This run uses the IHP SG13G2 PDK with a modified .lib file. The gates' delay, capacitance and power values were changed, so the results differ from those of the original IHP SG13G2. The other PDK files (.lef, .gds, wire RC) are unchanged.

`src/rtl/multi_dataflow_job_offloader_pkg.sv`:
```
// rtl/multi_dataflow_job_offloader_pkg.sv - shared types and register map for the job offloader
package multi_dataflow_offload_package;

    typedef enum logic [2:0] {
        IDLE,
        ACQ_REQ,
        ACQ_WAIT,
        BACKOFF,
        WR,
        TRIG,
        WAIT_EVT
    } offload_state_t;

    localparam logic [31:0] OFFL_TRIGGER = 32'h00;
    localparam logic [31:0] OFFL_ACQUIRE = 32'h04;
    localparam logic [31:0] OFFL_JOBREGS = 32'h40;

    localparam int ACQ_LOCKED_BIT = 31;

endpackage

```
`src/rtl/multi_dataflow_job_offloader.sv`:
```
// rtl/multi_dataflow_job_offloader.sv - periph-bus initiator that acquires, loads and triggers accelerator jobs
module multi_dataflow_job_offloader
    import multi_dataflow_offload_package::*;
#(
    parameter logic [31:0] BASE_ADDR    = 32'h0000_0000,
    parameter int          N_IO_REGS    = 25,
    parameter int          ID_WIDTH     = 8,
    parameter int          REQ_ID       = 0,
    parameter int          RETRY_CYCLES = 16
) (
    input  logic                clk_i,
    input  logic                rst_i,
    input  logic                jobw_valid_i,
    output logic                jobw_ready_o,
    input  logic [31:0]         jobw_data_i,
    input  logic                jobw_last_i,
    input  logic                evt_i,
    output logic                periph_req_o,
    input  logic                periph_gnt_i,
    output logic [31:0]         periph_add_o,
    output logic                periph_wen_o,
    output logic [3:0]          periph_be_o,
    output logic [31:0]         periph_data_o,
    output logic [ID_WIDTH-1:0] periph_id_o,
    input  logic                periph_r_valid_i,
    input  logic [31:0]         periph_r_data_i,
    input  logic [ID_WIDTH-1:0] periph_r_id_i,
    output logic                busy_o,
    output logic                done_o,
    output logic                err_o,
    output logic [7:0]          job_id_o
);

    localparam int KW = $clog2(N_IO_REGS + 1);
    localparam int BW = $clog2(RETRY_CYCLES + 1);
    localparam logic [KW-1:0]       K_MAX    = KW'(N_IO_REGS);
    localparam logic [BW-1:0]       B_LAST   = BW'(RETRY_CYCLES - 1);
    localparam logic [ID_WIDTH-1:0] REQ_ID_W = ID_WIDTH'(REQ_ID);

    offload_state_t state_q;
    logic [KW-1:0]  k_q;
    logic [BW-1:0]  boff_q;
    logic           done_q;
    logic           err_q;
    logic [7:0]     job_id_q;

    logic k_room;
    logic word_hs;
    logic unused_rdata;

    assign k_room       = (k_q < K_MAX);
    assign word_hs      = jobw_valid_i && jobw_ready_o;
    assign unused_rdata = ^periph_r_data_i[30:8];

    // Bus and stream outputs decoded from state; WR is a zero-buffer pass-through of the job stream
    always_comb begin
        periph_req_o  = 1'b0;
        periph_wen_o  = 1'b0;
        periph_add_o  = 32'h0;
        periph_data_o = 32'h0;
        jobw_ready_o  = 1'b0;
        case (state_q)
            ACQ_REQ: begin
                periph_req_o = 1'b1;
                periph_wen_o = 1'b1;
                periph_add_o = BASE_ADDR + OFFL_ACQUIRE;
            end
            WR: begin
                if (k_room) begin
                    periph_req_o  = jobw_valid_i;
                    periph_add_o  = BASE_ADDR + OFFL_JOBREGS + 32'({k_q, 2'b00});
                    periph_data_o = jobw_data_i;
                    jobw_ready_o  = periph_gnt_i;
                end else begin
                    jobw_ready_o  = 1'b1;
                end
            end
            TRIG: begin
                periph_req_o = 1'b1;
                periph_add_o = BASE_ADDR + OFFL_TRIGGER;
            end
            default: ;
        endcase
    end

    assign periph_be_o = 4'hF;
    assign periph_id_o = REQ_ID_W;
    assign busy_o      = (state_q != IDLE);
    assign done_o      = done_q;
    assign err_o       = err_q;
    assign job_id_o    = job_id_q;

    // Job sequencing: acquire a context (with backoff while locked), stream registers, trigger, await event
    always_ff @(posedge clk_i) begin
        if (rst_i) begin
            state_q  <= IDLE;
            k_q      <= '0;
            boff_q   <= '0;
            done_q   <= 1'b0;
            err_q    <= 1'b0;
            job_id_q <= 8'h0;
        end else begin
            done_q <= 1'b0;
            case (state_q)
                IDLE: begin
                    if (jobw_valid_i) begin
                        state_q <= ACQ_REQ;
                        k_q     <= '0;
                        err_q   <= 1'b0;
                    end
                end
                ACQ_REQ: begin
                    if (periph_gnt_i) state_q <= ACQ_WAIT;
                end
                ACQ_WAIT: begin
                    if (periph_r_valid_i && (periph_r_id_i == REQ_ID_W)) begin
                        if (periph_r_data_i[ACQ_LOCKED_BIT]) begin
                            state_q <= BACKOFF;
                            boff_q  <= '0;
                        end else begin
                            job_id_q <= periph_r_data_i[7:0];
                            state_q  <= WR;
                        end
                    end
                end
                BACKOFF: begin
                    if (boff_q == B_LAST) state_q <= ACQ_REQ;
                    else                  boff_q  <= boff_q + 1'b1;
                end
                WR: begin
                    if (word_hs) begin
                        if (k_room) k_q   <= k_q + 1'b1;
                        else        err_q <= 1'b1;
                        if (jobw_last_i) state_q <= TRIG;
                    end
                end
                TRIG: begin
                    if (periph_gnt_i) state_q <= WAIT_EVT;
                end
                WAIT_EVT: begin
                    if (evt_i) begin
                        done_q  <= 1'b1;
                        state_q <= IDLE;
                    end
                end
                default: state_q <= IDLE;
            endcase
        end
    end

endmodule

```
`config.mk`:
```
export PLATFORM = ihp-sg13g2
export DESIGN_NAME = multi_dataflow_job_offloader
export DESIGN_NICKNAME = d
export VERILOG_FILES = /design/src/rtl/multi_dataflow_job_offloader_pkg.sv /design/src/rtl/multi_dataflow_job_offloader.sv
export SDC_FILE = /design/constraint.sdc
export NUM_CORES = 1
export LEC_CHECK = 0
export ABC_CLOCK_PERIOD_IN_PS = 1900
export BUFFER_PORTS_ARGS = -buffer_cell sg13g2_buf_2
export CAP_MARGIN = 15
export CORE_UTILIZATION = 45
export CTS_BUF_LIST = sg13g2_buf_8
export CTS_CLUSTER_SIZE = 6
export DETAILED_ROUTE_END_ITERATION = 8
export LIB_FILES = /design/modified/sg13g2_stdcell_typ_1p20V_25C.lib
export PLACE_DENSITY = 0.89
export SYNTH_ARGS = -nofsm -noshare
export SYNTH_HDL_FRONTEND = slang
export SYNTH_SLANG_ARGS = --single-unit
```
`constraint.sdc`:
```
create_clock -name clk_i -period 1.9 [get_ports clk_i]
set_clock_uncertainty 0.1 [all_clocks]
set_input_delay 0 -clock clk_i [delete_from_list [all_inputs] [get_ports clk_i]]
set_output_delay 0 -clock clk_i [all_outputs]
set_load 0.05 [all_outputs]
```
`ihp-sg13g2_excerpts/config.mk`:
```
# Some lines of ihp-sg13g2/config.mk
# The design's config.mk overrides what is set with ?=.
export DONT_USE_CELLS += \
sg13g2_lgcp_1 \
sg13g2_sighold \
sg13g2_slgcp_1 \
sg13g2_dfrbp_2
export CORE_MARGIN ?= 17.5
export PLACE_DENSITY ?= 0.65
export MIN_ROUTING_LAYER    ?= Metal2
export MAX_ROUTING_LAYER    ?= Metal5
```
`ihp-sg13g2_excerpts/tech.lef`:
```
# Some lines of ihp-sg13g2/lef/sg13g2_tech.lef
LAYER Metal1
  TYPE ROUTING ;
  DIRECTION HORIZONTAL ;
  PITCH 0.42 ;
  WIDTH 0.16 ;
END Metal1
LAYER Metal2
  TYPE ROUTING ;
  DIRECTION VERTICAL ;
  PITCH 0.48 ;
  WIDTH 0.20 ;
END Metal2
LAYER Metal3
  TYPE ROUTING ;
  DIRECTION HORIZONTAL ;
  PITCH 0.42 ;
  WIDTH 0.20 ;
END Metal3
LAYER Metal4
  TYPE ROUTING ;
  DIRECTION VERTICAL ;
  PITCH 0.48 ;
  WIDTH 0.20 ;
END Metal4
LAYER Metal5
  TYPE ROUTING ;
  DIRECTION HORIZONTAL ;
  PITCH 0.42 ;
  WIDTH 0.20 ;
END Metal5
# Some lines of ihp-sg13g2/lef/sg13g2_stdcell.lef
SITE CoreSite
  CLASS CORE ;
  SIZE 0.48 BY 3.78 ;
END CoreSite
```
`ihp-sg13g2_excerpts/setRC.tcl`:
```
# Some lines of ihp-sg13g2/setRC.tcl
# kohm/um and pF/um, for estimates until the routed wires are extracted.
set_layer_rc -layer Metal2 -resistance 2.53519E-03 -capacitance 1.69121E-04
set_layer_rc -layer Metal3 -resistance 1.54329E-03 -capacitance 1.82832E-04
set_layer_rc -layer Metal4 -resistance 6.31424E-04 -capacitance 1.66454E-04
set_layer_rc -layer Metal5 -resistance 6.84051E-04 -capacitance 8.57431E-05
set_wire_rc -signal -resistance 2.07259E-03 -capacitance 1.73072E-04
set_wire_rc -clock -resistance 2.48603E-03 -capacitance 1.44812E-04
```
`ihp-sg13g2_excerpts/modified/cells.lib`:
```
/* Modified .lib (not the original IHP SG13G2 values) */
/* An excerpt, not the whole library; the values are the modified ones that the flow read. Cells:
   for some kinds of gate, the type with the most instances after synthesis (run 1). Some cells of
   the worst setup path after synthesis (run 1) are included. Some of that path's arcs have their
   delay table, with only the index points near the path's slews and loads. Where several tables fit
   an arc's edges, the slowest sets its delay; tables that set no delay on this path are left out.
   Further tables are examples, with their first few index points only. Other cells, attributes and
   tables are omitted. */
/* /design/modified/sg13g2_stdcell_typ_1p20V_25C.lib (modified) */
library (sg13g2_stdcell_typ_1p20V_25C) {
  delay_model : table_lookup;
  capacitive_load_unit (1,pf);
  leakage_power_unit : "1pW";
  time_unit : "1ns";
  voltage_unit : "1V";
  nom_voltage : 1.2;
  power_lut_template (POWER_7x7ds1) {
    variable_1 : input_transition_time;
    variable_2 : total_output_net_capacitance;
  }
  lu_table_template (TIMING_DELAY_7x7ds1) {
    variable_1 : input_net_transition;
    variable_2 : total_output_net_capacitance;
  }
  power_lut_template (passive_POWER_7x1ds1) {
    variable_1 : input_transition_time;
  }
  cell (sg13g2_a21o_1) {
    area : 12.7008;
    pin (X) {
      direction : "output";
      function : "((A1*A2)+B1)";
      timing () {
        related_pin : "B1";
        timing_sense : positive_unate;
        timing_type : combinational;
        when : "(A1 * !A2)";
        cell_rise (TIMING_DELAY_7x7ds1) {
          index_1 ("0.3294, 0.6408, 1.263");
          index_2 ("0.0234, 0.039, 0.0648");
          values ( \
            "0.236197, 0.284331, 0.363706", \
            "0.292146, 0.3407, 0.419576", \
            "0.368512, 0.417552, 0.49599" \
          );
        }
      }
    }
    pin (A1) {
      direction : "input";
      capacitance : 0.00293499;
    }
    pin (A2) {
      direction : "input";
      capacitance : 0.00303193;
    }
    pin (B1) {
      direction : "input";
      capacitance : 0.00284216;
    }
  }
  cell (sg13g2_a21oi_1) {
    area : 9.072;
    cell_leakage_power : 125.925;
    pin (Y) {
      direction : "output";
      function : "!((A1*A2)+B1)";
    }
    pin (A1) {
      direction : "input";
      capacitance : 0.00325503;
    }
    pin (A2) {
      direction : "input";
      capacitance : 0.00329345;
    }
    pin (B1) {
      direction : "input";
      capacitance : 0.00310855;
    }
  }
  cell (sg13g2_and2_1) {
    area : 9.072;
    cell_leakage_power : 132.106;
    pin (X) {
      direction : "output";
      function : "(A*B)";
      timing () {
        related_pin : "A";
        timing_sense : positive_unate;
        timing_type : combinational;
        cell_rise (TIMING_DELAY_7x7ds1) {
          index_1 ("0.0186, 0.0966");
          index_2 ("0.001, 0.0234, 0.039");
          values ( \
            "0.0596677, 0.121574, 0.160907", \
            "0.0886385, 0.151421, 0.190685" \
          );
        }
      }
      internal_power () {
        related_pin : "B";
        rise_power (POWER_7x7ds1) {
          index_1 ("0.0186, 0.0966, 0.174");
          index_2 ("0.001, 0.0234, 0.039");
          values ( \
            "0.0055624, 0.00584888, 0.00585056", \
            "0.00538691, 0.00564337, 0.00571194", \
            "0.00535494, 0.00556872, 0.00559346" \
          );
        }
      }
    }
    pin (A) {
      direction : "input";
      capacitance : 0.0031782;
    }
    pin (B) {
      direction : "input";
      capacitance : 0.00317015;
    }
  }
  cell (sg13g2_buf_1) {
    area : 7.2576;
    cell_leakage_power : 193.055;
    pin (X) {
      direction : "output";
      function : "A";
      internal_power () {
        related_pin : "A";
        rise_power (POWER_7x7ds1) {
          index_1 ("0.0186, 0.0966");
          index_2 ("0.001, 0.0234, 0.039");
          values ( \
            "0.00405724, 0.00434834, 0.00434086", \
            "0.00386457, 0.00410317, 0.0041577" \
          );
        }
      }
    }
    pin (A) {
      direction : "input";
      capacitance : 0.00271607;
    }
  }
  cell (sg13g2_buf_2) {
    area : 9.072;
    pin (X) {
      direction : "output";
      function : "A";
      timing () {
        related_pin : "A";
        timing_sense : positive_unate;
        timing_type : combinational;
        cell_rise (TIMING_DELAY_7x7ds1) {
          index_1 ("0.0186, 0.0966");
          index_2 ("0.001, 0.0468, 0.078");
          values ( \
            "0.0639179, 0.14387, 0.193762", \
            "0.1066, 0.187784, 0.237622" \
          );
        }
      }
    }
    pin (A) {
      direction : "input";
      capacitance : 0.00314311;
    }
  }
  cell (sg13g2_dfrbpq_1) {
    area : 48.9888;
    cell_leakage_power : 469.675;
    pin (Q) {
      direction : "output";
      function : "IQ";
      timing () {
        related_pin : "CLK";
        timing_sense : non_unate;
        timing_type : rising_edge;
        cell_rise (TIMING_DELAY_7x7ds1) {
          index_1 ("0.0186, 0.0966");
          index_2 ("0.001, 0.0234");
          values ( \
            "0.132865, 0.188323", \
            "0.164801, 0.220747" \
          );
        }
      }
    }
    pin (CLK) {
      direction : "input";
      capacitance : 0.00265889;
      internal_power () {
        rise_power (passive_POWER_7x1ds1) {
          index_1 ("0.0186, 0.0966, 0.174");
          values ( \
            "0.00839557, 0.00810198, 0.00812204" \
          );
        }
      }
    }
    pin (D) {
      direction : "input";
      capacitance : 0.00136284;
    }
    pin (RESET_B) {
      direction : "input";
      capacitance : 0.00488319;
    }
    ff (IQ,IQN) {
      clear : "RESET_B'";
      clocked_on : "CLK";
      next_state : "D";
    }
  }
  cell (sg13g2_inv_1) {
    area : 5.4432;
    cell_leakage_power : 70.5636;
    pin (Y) {
      direction : "output";
      function : "!(A)";
      timing () {
        related_pin : "A";
        timing_sense : negative_unate;
        timing_type : combinational;
        cell_fall (TIMING_DELAY_7x7ds1) {
          index_1 ("0.0186, 0.0966");
          index_2 ("0.001, 0.0234");
          values ( \
            "0.0242582, 0.0880208", \
            "0.0484147, 0.143777" \
          );
        }
      }
    }
    pin (A) {
      direction : "input";
      capacitance : 0.00263805;
    }
  }
  cell (sg13g2_mux2_1) {
    area : 18.144;
    cell_leakage_power : 305.46;
    pin (X) {
      direction : "output";
      function : "(!S*A0)+(S*A1)";
      timing () {
        related_pin : "A0";
        timing_sense : positive_unate;
        timing_type : combinational;
        cell_rise (TIMING_DELAY_7x7ds1) {
          index_1 ("0.0186, 0.0966");
          index_2 ("0.001, 0.0234, 0.039");
          values ( \
            "0.109645, 0.207655, 0.269261", \
            "0.158932, 0.257404, 0.319144" \
          );
        }
      }
    }
    pin (A0) {
      direction : "input";
      capacitance : 0.00375374;
    }
    pin (A1) {
      direction : "input";
      capacitance : 0.00389422;
    }
    pin (S) {
      direction : "input";
      capacitance : 0.00681792;
    }
  }
  cell (sg13g2_nand2_1) {
    area : 7.2576;
    cell_leakage_power : 152.742;
    pin (Y) {
      direction : "output";
      function : "!(A*B)";
      timing () {
        related_pin : "A";
        timing_sense : negative_unate;
        timing_type : combinational;
        cell_rise (TIMING_DELAY_7x7ds1) {
          index_1 ("0.0186, 0.0966, 0.174");
          index_2 ("0.001, 0.0234, 0.039");
          values ( \
            "0.0206734, 0.0790429, 0.118387", \
            "0.0397721, 0.117857, 0.158605", \
            "0.0493032, 0.14861, 0.194225" \
          );
        }
      }
    }
    pin (A) {
      direction : "input";
      capacitance : 0.00331882;
    }
    pin (B) {
      direction : "input";
      capacitance : 0.00342484;
    }
  }
  cell (sg13g2_nor2b_1) {
    area : 9.072;
    cell_leakage_power : 165.428;
    pin (Y) {
      direction : "output";
      function : "!(A+!B_N)";
    }
    pin (A) {
      direction : "input";
      capacitance : 0.00342047;
    }
    pin (B_N) {
      direction : "input";
      capacitance : 0.00265114;
    }
  }
  cell (sg13g2_nor3_1) {
    area : 9.072;
    pin (Y) {
      direction : "output";
      function : "!(A+B+C)";
      timing () {
        related_pin : "A";
        timing_sense : negative_unate;
        timing_type : combinational;
        cell_rise (TIMING_DELAY_7x7ds1) {
          index_1 ("0.0186, 0.0966, 0.174");
          index_2 ("0.039, 0.0648, 0.108");
          values ( \
            "0.593484, 0.918042, 1.46141", \
            "0.633531, 0.959226, 1.50343", \
            "0.665086, 0.990893, 1.53523" \
          );
        }
      }
    }
    pin (A) {
      direction : "input";
      capacitance : 0.00352285;
    }
    pin (B) {
      direction : "input";
      capacitance : 0.00353604;
    }
    pin (C) {
      direction : "input";
      capacitance : 0.00339155;
    }
  }
  cell (sg13g2_o21ai_1) {
    area : 9.072;
    cell_leakage_power : 230.485;
    pin (Y) {
      direction : "output";
      function : "!((A1+A2)*B1)";
      timing () {
        related_pin : "A1";
        timing_sense : negative_unate;
        timing_type : combinational;
        cell_rise (TIMING_DELAY_7x7ds1) {
          index_1 ("0.0186, 0.0966, 0.174");
          index_2 ("0.001, 0.0234");
          values ( \
            "0.0775361, 0.259407", \
            "0.110604, 0.296997", \
            "0.132105, 0.329167" \
          );
        }
      }
    }
    pin (A1) {
      direction : "input";
      capacitance : 0.00411329;
    }
    pin (A2) {
      direction : "input";
      capacitance : 0.00407553;
    }
    pin (B1) {
      direction : "input";
      capacitance : 0.00391575;
    }
  }
  cell (sg13g2_or3_1) {
    area : 12.7008;
    cell_leakage_power : 128.019;
    pin (X) {
      direction : "output";
      function : "(A+B+C)";
      timing () {
        related_pin : "A";
        timing_sense : positive_unate;
        timing_type : combinational;
        cell_rise (TIMING_DELAY_7x7ds1) {
          index_1 ("0.0186, 0.0966");
          index_2 ("0.001, 0.0234");
          values ( \
            "0.065202, 0.133519", \
            "0.106496, 0.175212" \
          );
        }
      }
    }
    pin (A) {
      direction : "input";
      capacitance : 0.00259423;
    }
    pin (B) {
      direction : "input";
      capacitance : 0.00252763;
    }
    pin (C) {
      direction : "input";
      capacitance : 0.00240308;
    }
  }
  cell (sg13g2_tiehi) {
    area : 7.2576;
    cell_leakage_power : 70.8406;
    pin (L_HI) {
      direction : "output";
      function : "1";
    }
  }
  cell (sg13g2_xnor2_1) {
    area : 14.5152;
    cell_leakage_power : 186.976;
    pin (Y) {
      direction : "output";
      function : "!(A^B)";
      timing () {
        related_pin : "A";
        timing_sense : non_unate;
        timing_type : combinational;
        cell_rise (TIMING_DELAY_7x7ds1) {
          index_1 ("0.0186, 0.0966");
          index_2 ("0.001, 0.0234");
          values ( \
            "0.0500444, 0.171502", \
            "0.0753828, 0.201096" \
          );
        }
      }
    }
    pin (A) {
      direction : "input";
      capacitance : 0.00618397;
    }
    pin (B) {
      direction : "input";
      capacitance : 0.00559714;
    }
  }
}
```
# results with the modified .lib
# Cells and area after synthesis (run 1), for the excerpt's cell types
[synth_cells_by_type]
columns = ["lib_cell", "n", "area_um2"]
rows = [
  ["buf_1", 42, 304.8],
  ["and2_1", 35, 317.5],
  ["dfrbpq_1", 23, 1126.7],
  ["nor2b_1", 14, 127.0],
  ["nor3_1", 14, 127.0],
  ["nand2_1", 13, 94.3],
  ["mux2_1", 11, 199.6],
  ["a21oi_1", 10, 90.7],
  ["inv_1", 9, 49.0],
  ["a21o_1", 8, 101.6],
  ["o21ai_1", 5, 45.4],
  ["buf_2", 4, 36.3],
  ["xnor2_1", 1, 14.5],
  ["or3_1", 1, 12.7],
  ["tiehi", 1, 7.3],
  ["types not in the excerpt (17)", 48, 504.4],
  ["total", 239, 3158.8],
]

# Slew, load and delay along the worst setup path after synthesis (run 1)
# No wires, ideal clock.
[synth_launch]
path_kind = "register to output"
launch_clk_at_ns = 0.0000
[synth_arcs]
columns = ["lib_cell", "arc", "edge_in_out", "input_slew_ns", "fanout", "load_pF", "arc_delay_ns"]
rows = [
  ["dfrbpq_1", "CLK->Q", "rise->rise", 0.0000, 1, 0.0032, 0.1307],
  ["buf_2", "A->X", "rise->rise", 0.0218, 7, 0.0259, 0.1092],
  ["inv_1", "A->Y", "rise->fall", 0.0724, 6, 0.0207, 0.1162],
  ["nor3_1", "A->Y", "fall->rise", 0.0938, 2, 0.0529, 0.8077],
  ["a21o_1", "B1->X", "rise->rise", 0.9782, 1, 0.0500, 0.4159],
]
[synth_capture]
t_arrival_ns = 1.5796
t_required_ns = 1.8000
path_slack_ns = 0.2204

# results with the modified .lib
==> results of run 1 <==
[cells in the final DEF, fill, tap and decap left out]
master	count
nor2b_1	14
a21o_1	8
tielo	34
inv_1	10
a21oi_2	1
nor2_1	13
and3_1	1
and2_1	35
mux2_1	11
buf_2	107
nor4_1	3
nand2b_2	2
a221oi_1	5
nand4_1	6
o21ai_1	5
nor2_2	2
or3_1	1
dlygate4sd3_1	1
a21oi_1	10
nand2b_1	3
nand3_1	4
a22oi_1	1
buf_8	5
or2_1	1
buf_1	14
nor3_1	14
nand2_1	13
xnor2_1	1
dfrbpq_1	23
inv_2	1
nand3b_1	1
nor4_2	1
tiehi	27
[cells in the mapped netlist, drive strengths merged (4+ instances only)]
| library cell | n | area, um2 |
|---|---|---|
| a21o | 8 | 102 |
| a21oi | 11 | 105 |
| a221oi | 5 | 72.6 |
| and2 | 35 | 318 |
| buf | 48 | 370 |
| dfrbpq | 23 | 1130 |
| inv | 10 | 56.2 |
| mux2 | 11 | 200 |
| nand2 | 13 | 94.3 |
| nand2b | 5 | 56.2 |
| nand3 | 4 | 36.3 |
| nand4 | 6 | 65.3 |
| nor2 | 15 | 116 |
| nor2b | 14 | 127 |
| nor3 | 14 | 127 |
| nor4 | 4 | 54.4 |
| o21ai | 5 | 45.4 |
[routing by layer]
layer   part of all wire, %  vias to the layer above
Metal5                    0                        -
Metal4                  3.0                        0
Metal3                   46                       44
Metal2                   51                      727
Metal1                    -                      995
[state kept, by name (all words and copies together) (netlist names)]
| signal | flops |
|---|---|
| err_o | 1 |
| job_id_o | 8 |
| done_o | 1 |
| boff_q | 5 |
| state_q | 3 |
| k_q | 5 |
[worst paths after layout]
kind / slack, ns / end
worst max-delay path: 0.31 / periph_data_o[23]
worst min-delay path: 0.04 / state_q[2]
worst max register to register: 0.32 / job_id_o[1]
worst min register to register: 0.19 / err_o
[area by class of cell]
cell class	instances	area [um2]	share of cell area [%]
multi-input combinational	156	1590	35.9
sequential	23	1130	25.4
timing repair buffer	122	1090	24.6
tie	61	443	10.0
clock buffer	5	118	2.66
inverter	10	56.2	1.27
clock inverter	1	5.44	0.123
[critical path: stages (launching register included)]
cell,delay (ns)
dfrbpq_1,0.21
nand2b_2,0.13
nand2b_2,0.19
nor2_2,0.24
buf_1,0.24
and2_1,0.13
buf_2,0.17
[metrics by stage]
stage	total power, mW	utilization (%)	instance area (um2)
finish	1.08	66.8	4430
detailed placement	0.819	64.7	4290
global placement	0.813	64.7	4290
CTS	1.09	66.8	4430
global route	1.14	66.8	4430
floorplan	0.760	-	3590
[what timing repair did]
| item | in CTS | in global routing |
|---|---|---|
| setup buffers | 0 | 0 |
| hold buffers | 1 | 0 |
| endpoints found under the hold margin | 1 | 0 |
| gates resized for setup | 0 | 0 |
[power breakdown]
group	switching (mW)	internal (mW)	total (mW)
Combinational	0.228	0.0697	0.298
Clock	0.122	0.139	0.261
Sequential	0.0110	0.513	0.524
[kinds of logic (layout without fill, tap and decap cells)]
group,Yosys count,count (layout),share of synthesized area (%)
buf+inv,58,138,13.5
other cells,2,61,0.460
xor+xnor,1,1,0.460
mux,11,11,6.32
compound gates,30,30,10.6
simple gates,114,114,33.0
flops,23,23,35.7
==> results.cfg, run 1 <==
[outcome]
status = completed

[logic_synthesis]
synth_cell_types = 32
yosys_warnings = 1
syn-cell-area_um2 = 3160
synth_seq_cells = 23
synthFlopType = dfrbpq_1
yosysSeqAreaShare_pct = 35.7
synth_area_per_cell_um2 = 13.2
syn-instance-count = 239

[floorplan]
die_h_um = 119
taps = 0
dieWidth_um = 119
dieArea_um2 = 14100
std_cell_rows = 21
ioPinCount = 169
core_area_um2 = 6630
initial_core_util_pct = 47.6

[min_path]
whs_path_depth = 4
worstHoldPathType = input port to flop
worstHoldStart = periph_r_data_i[31]

[timing]
layout_setup_ws_ns = 0.313
fin_hold_ws_ns = 0.0399
fmax_mhz = 630
drv_fanout = 0
slew_violations = 0
setup-tns-final_ns = 0
period_share_pct = 83.5
rsz0062_at_grt = no
slew-limit-headroom_pct = 86.1
hold_viol = 0
worst_pin_slew_ns = 0.348
setup-violations-final = 0
fin_crit_ns = 1.59

[global_route]
grt_pass1_vias = 1817
grt_pass1_wl_um = 12700
antenna_found_initial = 0
overflow = 0
metal3_usage_pct = 12.7
use_metal4_pct = 0.134
grt.metal2_usage_pct = 20.6
grt_max_degree = 9
gr-usage-all-layers_pct = 8.12
grt.busiest_layer = Metal2

[routing]
drt-wirelength-per-cell_um = 22.8
drtPass1Iterations = 4
vias_per_cell = 4.67
postRouteAntennaNets = 0
metal4_length_um = 257
drt_iter0_markers = 132
via_count = 1766
wl_metal3_um = 3980
wl_um = 8610
drcViolationCount = 0
drt-metal2-wl_um = 4370

[pwr]
power-per-cell-area_nw_per_um2 = 244
leakagePower_nw = 205
ir_drop_v = 0.00291

[worst_setup_path]
critPathMaxFanout = 8
reg2reg_from = state_q[0]
crit_path_start_kind = flop
r2r_cells = 6
crit_type = flop to output port
required_ns = 1.80
cp-startpoint = state_q[2]
critPathArrivalTime_ns = 1.49
end_kind = output port

[place]
globalplace.congestion = 0.512
placed_cells = 371
port_buffers = 107
place_ws_ns = 0.229
place_hpwl_um = 7540

[finish]
final_cells = 378
nets = 458
drive_gt1_share_pct = 31.5
num-fill-cells = 369
syn_to_final_growth_pct = 40.2
antenna_cells = 0

[clock_network]
numCtsBuffers = 5
clk_pin_slew_ns = 0.03
cts_root_buffer = buf_8
clock_path_buffers = 2
htree_levels = 2
cts_tree = done
cts_num_sinks = 23
clk_latency_ns = 0.17

[run]
drv_cap = 0
No activity file was read; power rests on OpenSTA's default activity.
==> inputs of run 2 (changes only) <==
--- a/config.mk
+++ b/config.mk
@@ -5,15 +5,16 @@
 export SDC_FILE = /design/constraint.sdc
 export NUM_CORES = 1
 export LEC_CHECK = 0
-export ABC_CLOCK_PERIOD_IN_PS = 1900
+export ABC_AREA = 1
+export ABC_CLOCK_PERIOD_IN_PS = 1500
 export BUFFER_PORTS_ARGS = -buffer_cell sg13g2_buf_2
 export CAP_MARGIN = 15
-export CORE_UTILIZATION = 45
+export CORE_UTILIZATION = 44
 export CTS_BUF_LIST = sg13g2_buf_8
 export CTS_CLUSTER_SIZE = 6
 export DETAILED_ROUTE_END_ITERATION = 8
 export LIB_FILES = /design/modified/sg13g2_stdcell_typ_1p20V_25C.lib
-export PLACE_DENSITY = 0.89
+export PLACE_DENSITY = 0.84
 export SYNTH_ARGS = -nofsm -noshare
 export SYNTH_HDL_FRONTEND = slang
 export SYNTH_SLANG_ARGS = --single-unit
==> constraint.sdc (replaced) <==
create_clock -name clk_i -period 1.5 [get_ports clk_i]
set_clock_uncertainty 0.1 [all_clocks]
set_input_delay 0 -clock clk_i [delete_from_list [all_inputs] [get_ports clk_i]]
set_output_delay 0 -clock clk_i [all_outputs]
set_load 0.05 [all_outputs]
# results with the modified .lib
==> results.cfg, run 2 <==
[worst_setup_path]
critPathMaxFanout = 8
slowest_stage = dfrbpq_1
cpPeakStageDelay_ns = 0.22
crit_type = flop to output port
end_kind = output port
critPathArrivalTime_ns = 1.26
crit_chain = inv_8 -> nand3_1 -> inv_4 -> nand2_1 -> inv_4 -> buf_1 -> nand2_1 -> inv_1 -> buf_2
required_ns = 1.40
crit_path_start_kind = flop

[clock_network]
clk_pin_slew_ns = 0.03
cts_root_buffer = buf_8
cts_num_sinks = 23
cts_tree = done
numCtsBuffers = 5
clk_latency_ns = 0.17
htree_levels = 2
cts_setup_buffers = 0
clock_path_buffers = 2

[finish]
largest_reg_flops = 8
antenna_cells = 0
final_common_cell = buf_2
num-fill-cells = 421
fin_util_pct = 64.1
final_cell_mix = buf_2, inv_1, nand2_1
nets = 563
drive_gt1_share_pct = 28.2
syn_to_final_growth_pct = 40.4

[timing]
slew-limit-headroom_pct = 90.6
period_share_pct = 90.8
fmax_mhz = 734
drv_fanout = 0
fin_hold_ws_ns = 0.0834
setup-tns-final_ns = 0
slew_violations = 0
hold_viol = 0
setup-violations-final = 0
rsz0062_at_grt = no
fin_crit_ns = 1.36
worst_pin_slew_ns = 0.237
layout_setup_ws_ns = 0.138

[floorplan]
initial_core_util_pct = 45.6
taps = 0
dieWidth_um = 124
std_cell_rows = 23
dieArea_um2 = 15500
core_area_um2 = 7720
die_h_um = 124
ioPinCount = 169

[run]
drv_cap = 0

[place]
port_buffers = 107
place_ws_ns = 0.258
globalplace.congestion = 0.586
place_hpwl_um = 7600

[global_route]
use_metal4_pct = 0
grt_max_degree = 9
grt.busiest_layer = Metal2
grt_pass1_vias = 1989
grt.metal2_usage_pct = 18.1
metal3_usage_pct = 12.6
overflow = 0
antenna_found_initial = 0
grt_pass1_wl_um = 13300
gr-usage-all-layers_pct = 7.53

[routing]
vias_per_cell = 4.25
drt-metal2-wl_um = 4420
metal4_length_um = 108
wl_metal3_um = 4210
drt_iter0_markers = 95
drt-wirelength-per-cell_um = 18.1
drcViolationCount = 0
via_count = 2051
drtPass1Iterations = 4
postRouteAntennaNets = 0
wl_um = 8750

[pwr]
power-per-cell-area_nw_per_um2 = 505
leakagePower_nw = 268
ir_drop_v = 0.00901

[logic_synthesis]
synth_seq_cells = 23
synthFlopType = dfrbpq_1
syn-instance-count = 332
synth_cell_types = 22
synth_area_leaders = dfrbpq_1, nand2_1, inv_1
synth_area_leader_cell = dfrbpq_1
syn-cell-area_um2 = 3520
yosys_warnings = 1
yosysMostFrequentCell = inv_1
ys_top_cells_by_count = inv_1, nand2_1, buf_1
yosysSeqAreaShare_pct = 32.0
synth_area_per_cell_um2 = 10.6
synth_top_cell_area_share_pct = 32.0

[outcome]
status = completed

[min_path]
worstHoldPathType = input port to flop
run 2: changes by cell type after synthesis, sizes merged, moves of 10 or more:
cell	change
nor2	-10
nand2b	+19
inv	+88
a21oi	-10
nand3	+32
and2	-35
nand2	+68
nor2b	-14
mux2	-11
nor3	-12
run 2: cells by family (layout without fill, tap and decap cells):
| group | after synthesis | count (layout) | synth area share [%] |
|---|---|---|---|
| AO/OA/AOI/OAI | 12 | 12 | 3.40 |
| buffers and inverters | 140 | 232 | 27.2 |
| flip-flops | 23 | 23 | 32.0 |
| other | 2 | 61 | 0.412 |
| AND/OR/NAND/NOR | 155 | 155 | 37.0 |
run 2: final cells by class:
type | count | area (um2) | area share [%]
Clock buffer | 5 | 118 | 2.38
Clock inverter | 1 | 5.44 | 0.110
Inverter | 98 | 597 | 12.1
Multi-Input combinational cell | 167 | 1420 | 28.8
Sequential cell | 23 | 1130 | 22.8
Tie cell | 61 | 443 | 8.95
Timing Repair Buffer | 128 | 1230 | 24.9
run 2: report_power, final:
part / internal [mW] / total (mW) / switching, mW
combinational: 0.303 / 1.42 / 1.12
clock: 0.176 / 0.326 / 0.151
sequential: 0.695 / 0.754 / 0.0588
run 2: per-layer routing:
layer	vias to the layer above	part of all wire, %
Metal1	1176	-
Metal2	841	51
Metal3	34	48
Metal4	0	1.2
Metal5	-	0
run 2: stage by stage:
step | power, mW | cell area (um2) | instances
after global routing | 2.67 | 4950 | 483
after floorplan | 1.86 | 3950 | 391
final | 2.50 | 4950 | 483
after CTS | 2.49 | 4940 | 483
after global placement | 2.12 | 4630 | 466
after detailed placement | 2.14 | 4630 | 466
run 2: worst max-delay path, delay by kind of cell (launching register included):
kind	cells	cell delay (ns)
buf+inv	6	0.57
flops	1	0.22
simple gates	3	0.29
run 2: repair_timing:
action	4_1_cts	5_1_grt
hold buffers	11	0
endpoints found under the hold margin	10	0
gates resized for setup	0	4
setup endpoints to repair	0	20
run 2: worst paths after layout:
path	to	from	cells past startpoint	slack, ns
max	periph_data_o[14]	state_q[1]	9	0.14
min	k_q[3]	jobw_valid_i	7	0.08
max reg2reg	job_id_o[5]	state_q[1]	9	0.23
min reg2reg	boff_q[4]	boff_q[4]	2	0.15
==> inputs of run 3 (changes only) <==
--- a/config.mk
+++ b/config.mk
@@ -14,6 +14,7 @@
 export CTS_CLUSTER_SIZE = 6
 export DETAILED_ROUTE_END_ITERATION = 8
 export LIB_FILES = /design/modified/sg13g2_stdcell_typ_1p20V_25C.lib
+export MAX_ROUTING_LAYER = Metal4
 export PLACE_DENSITY = 0.84
 export SYNTH_ARGS = -nofsm -noshare
 export SYNTH_HDL_FRONTEND = slang
# results with the modified .lib
==> results.cfg, run 3 (synthesis results as in run 2) <==
[worst_setup_path]
crit_chain = inv_8 -> nand3_1 -> inv_4 -> nand2_1 -> inv_4 -> buf_1 -> nand2_1 -> inv_1 -> buf_2
setup.reg_to_reg.worst_slack_ns = 0.23
required_ns = 1.40
reg2reg_to = job_id_o[5]
reg2reg_from = state_q[1]
critPathTopFamily = buffers and inverters
critPathMaxFanout = 8
crit_type = flop to output port
crit_buf_inv = 6
critPathArrivalTime_ns = 1.31
crit_path_start_kind = flop
cpPeakStageDelay_ns = 0.22
slowest_stage = dfrbpq_1
end_kind = output port
r2r_cells = 9

[pwr]
power_switching_mw = 1.33
p_clk_share_pct = 13.2
seqPwrFrac_pct = 30.2
swShare_pct = 53.2
combPwrFrac_pct = 56.6
leakagePower_nw = 267
power-per-cell-area_nw_per_um2 = 505
p_int_mw = 1.17
ir_drop_v = 0.00890

[floorplan]
core_area_um2 = 7720
die_h_um = 124
std_cell_rows = 23
ioPinCount = 169
taps = 0
initial_core_util_pct = 45.6
dieArea_um2 = 15500
dieWidth_um = 124

[routing]
drt_iter0_markers = 94
via_count = 2082
drtPass1Iterations = 4
vias_per_cell = 4.31
postRouteAntennaNets = 0
drcViolationCount = 0
wl_um = 8750
drt-wirelength-per-cell_um = 18.1

[global_route]
grt_pass1_wl_um = 13300
grt_max_degree = 9
antenna_found_initial = 0
overflow = 0
grt_pass1_vias = 2007
gr-usage-all-layers_pct = 10.5

[clock_network]
clk_pin_slew_ns = 0.03
htree_levels = 2
cts_num_sinks = 23
cts_tree = done
clk_latency_ns = 0.17
numCtsBuffers = 5
clock_path_buffers = 2
cts_root_buffer = buf_8

[timing]
hold_viol = 0
fin_crit_ns = 1.41
slew-limit-headroom_pct = 90.6
setup-violations-final = 0
slew_violations = 0
period_share_pct = 94.0
fmax_mhz = 709
layout_setup_ws_ns = 0.0899
drv_fanout = 0
worst_pin_slew_ns = 0.235
rsz0062_at_grt = yes

[outcome]
status = completed

[finish]
antenna_cells = 0
fin_util_pct = 63.9
final_common_cell = buf_2
multi_input_area_um2 = 1420
regArea_um2 = 1130
drive_gt1_share_pct = 27.5
final_cell_mix = buf_2, inv_1, nand2_1
num-fill-cells = 425
largest_reg_flops = 8
syn_to_final_growth_pct = 40.1
nets = 563

[min_path]
worstHoldStart = jobw_valid_i
whs_path_depth = 7
worstHoldPathType = input port to flop
hold_path_end = k_q[3]

[run]
drv_cap = 0

[place]
globalplace.congestion = 0.734
place_ws_ns = 0.258
place_hpwl_um = 7600
port_buffers = 107
-- run 3: cell types whose count changed in the layout (fill, tap and decap cells not counted) --
cell   delta
buf_1     +3
buf_4     -1
buf_2     -2
-- run 3: routing by layer --
layer | wire length, um | global-route usage, %
Metal5 | 0 | -
Metal3 | 4240 | 12.6
Metal4 | 152 | 0
Metal2 | 4350 | 18.1
-- run 3: cell type report --
class	count	area share, %
Clock buffer	5	2.39
Clock inverter	1	0.110
Inverter	98	12.1
Multi-Input combinational cell	167	28.8
Sequential cell	23	22.8
Tie cell	61	8.97
Timing Repair Buffer	128	24.8
-- run 3: worst max path at each step --
stage,startpoint,endpoint,slack (ns),depth (start not counted)
2_1_floorplan,state_q[1],err_o,0.28,6
3_3_place_gp,state_q[1],periph_data_o[17],0.29,9
6_report,state_q[1],periph_data_o[3],0.09,9
5_1_grt,state_q[1],periph_data_o[5],-0.04,9
4_1_cts,state_q[1],periph_data_o[5],0.08,9
3_5_place_dp,state_q[1],job_id_o[5],0.26,9
-- run 3: power by group through the flow --
stage	logic [mW]	registers (mW)	clock network, mW
global placement	1.36	0.759	0
finish	1.41	0.753	0.328
CTS	1.40	0.753	0.338
global route	1.55	0.761	0.359
detailed placement	1.38	0.760	0
floorplan	1.11	0.751	0
-- run 3: stage by stage --
stage / TNS (ns) / area (um2) / total power [mW] / hold WS, ns / std cells
2_1_floorplan: 0 / 3950 / 1.86 / -0.0365 / 391
3_3_place_gp: 0 / 4630 / 2.12 / 0.108 / 466
3_5_place_dp: 0 / 4630 / 2.14 / 0.115 / 466
4_1_cts: 0 / 4940 / 2.49 / 0.0806 / 483
5_1_grt: -0.442 / 4940 / 2.67 / 0.104 / 483
6_report: 0 / 4940 / 2.49 / 0.0849 / 483
-- run 3: worst min-delay path: stages --
cell and delay [ns]:
buf_2 0.07, nand3_1 0.06, inv_4 0.05, nand3b_1 0.04, nand2_1 0.04, nand2_1 0.03
inv_1 0.03
-- run 3: timing repair --
action                                  4_1_cts  5_1_grt
setup buffers                                 0        0
hold endpoints to repair                     10        0
gates resized for setup                       0        0
hold buffers                                 11        0
endpoints found under the setup margin        0       19
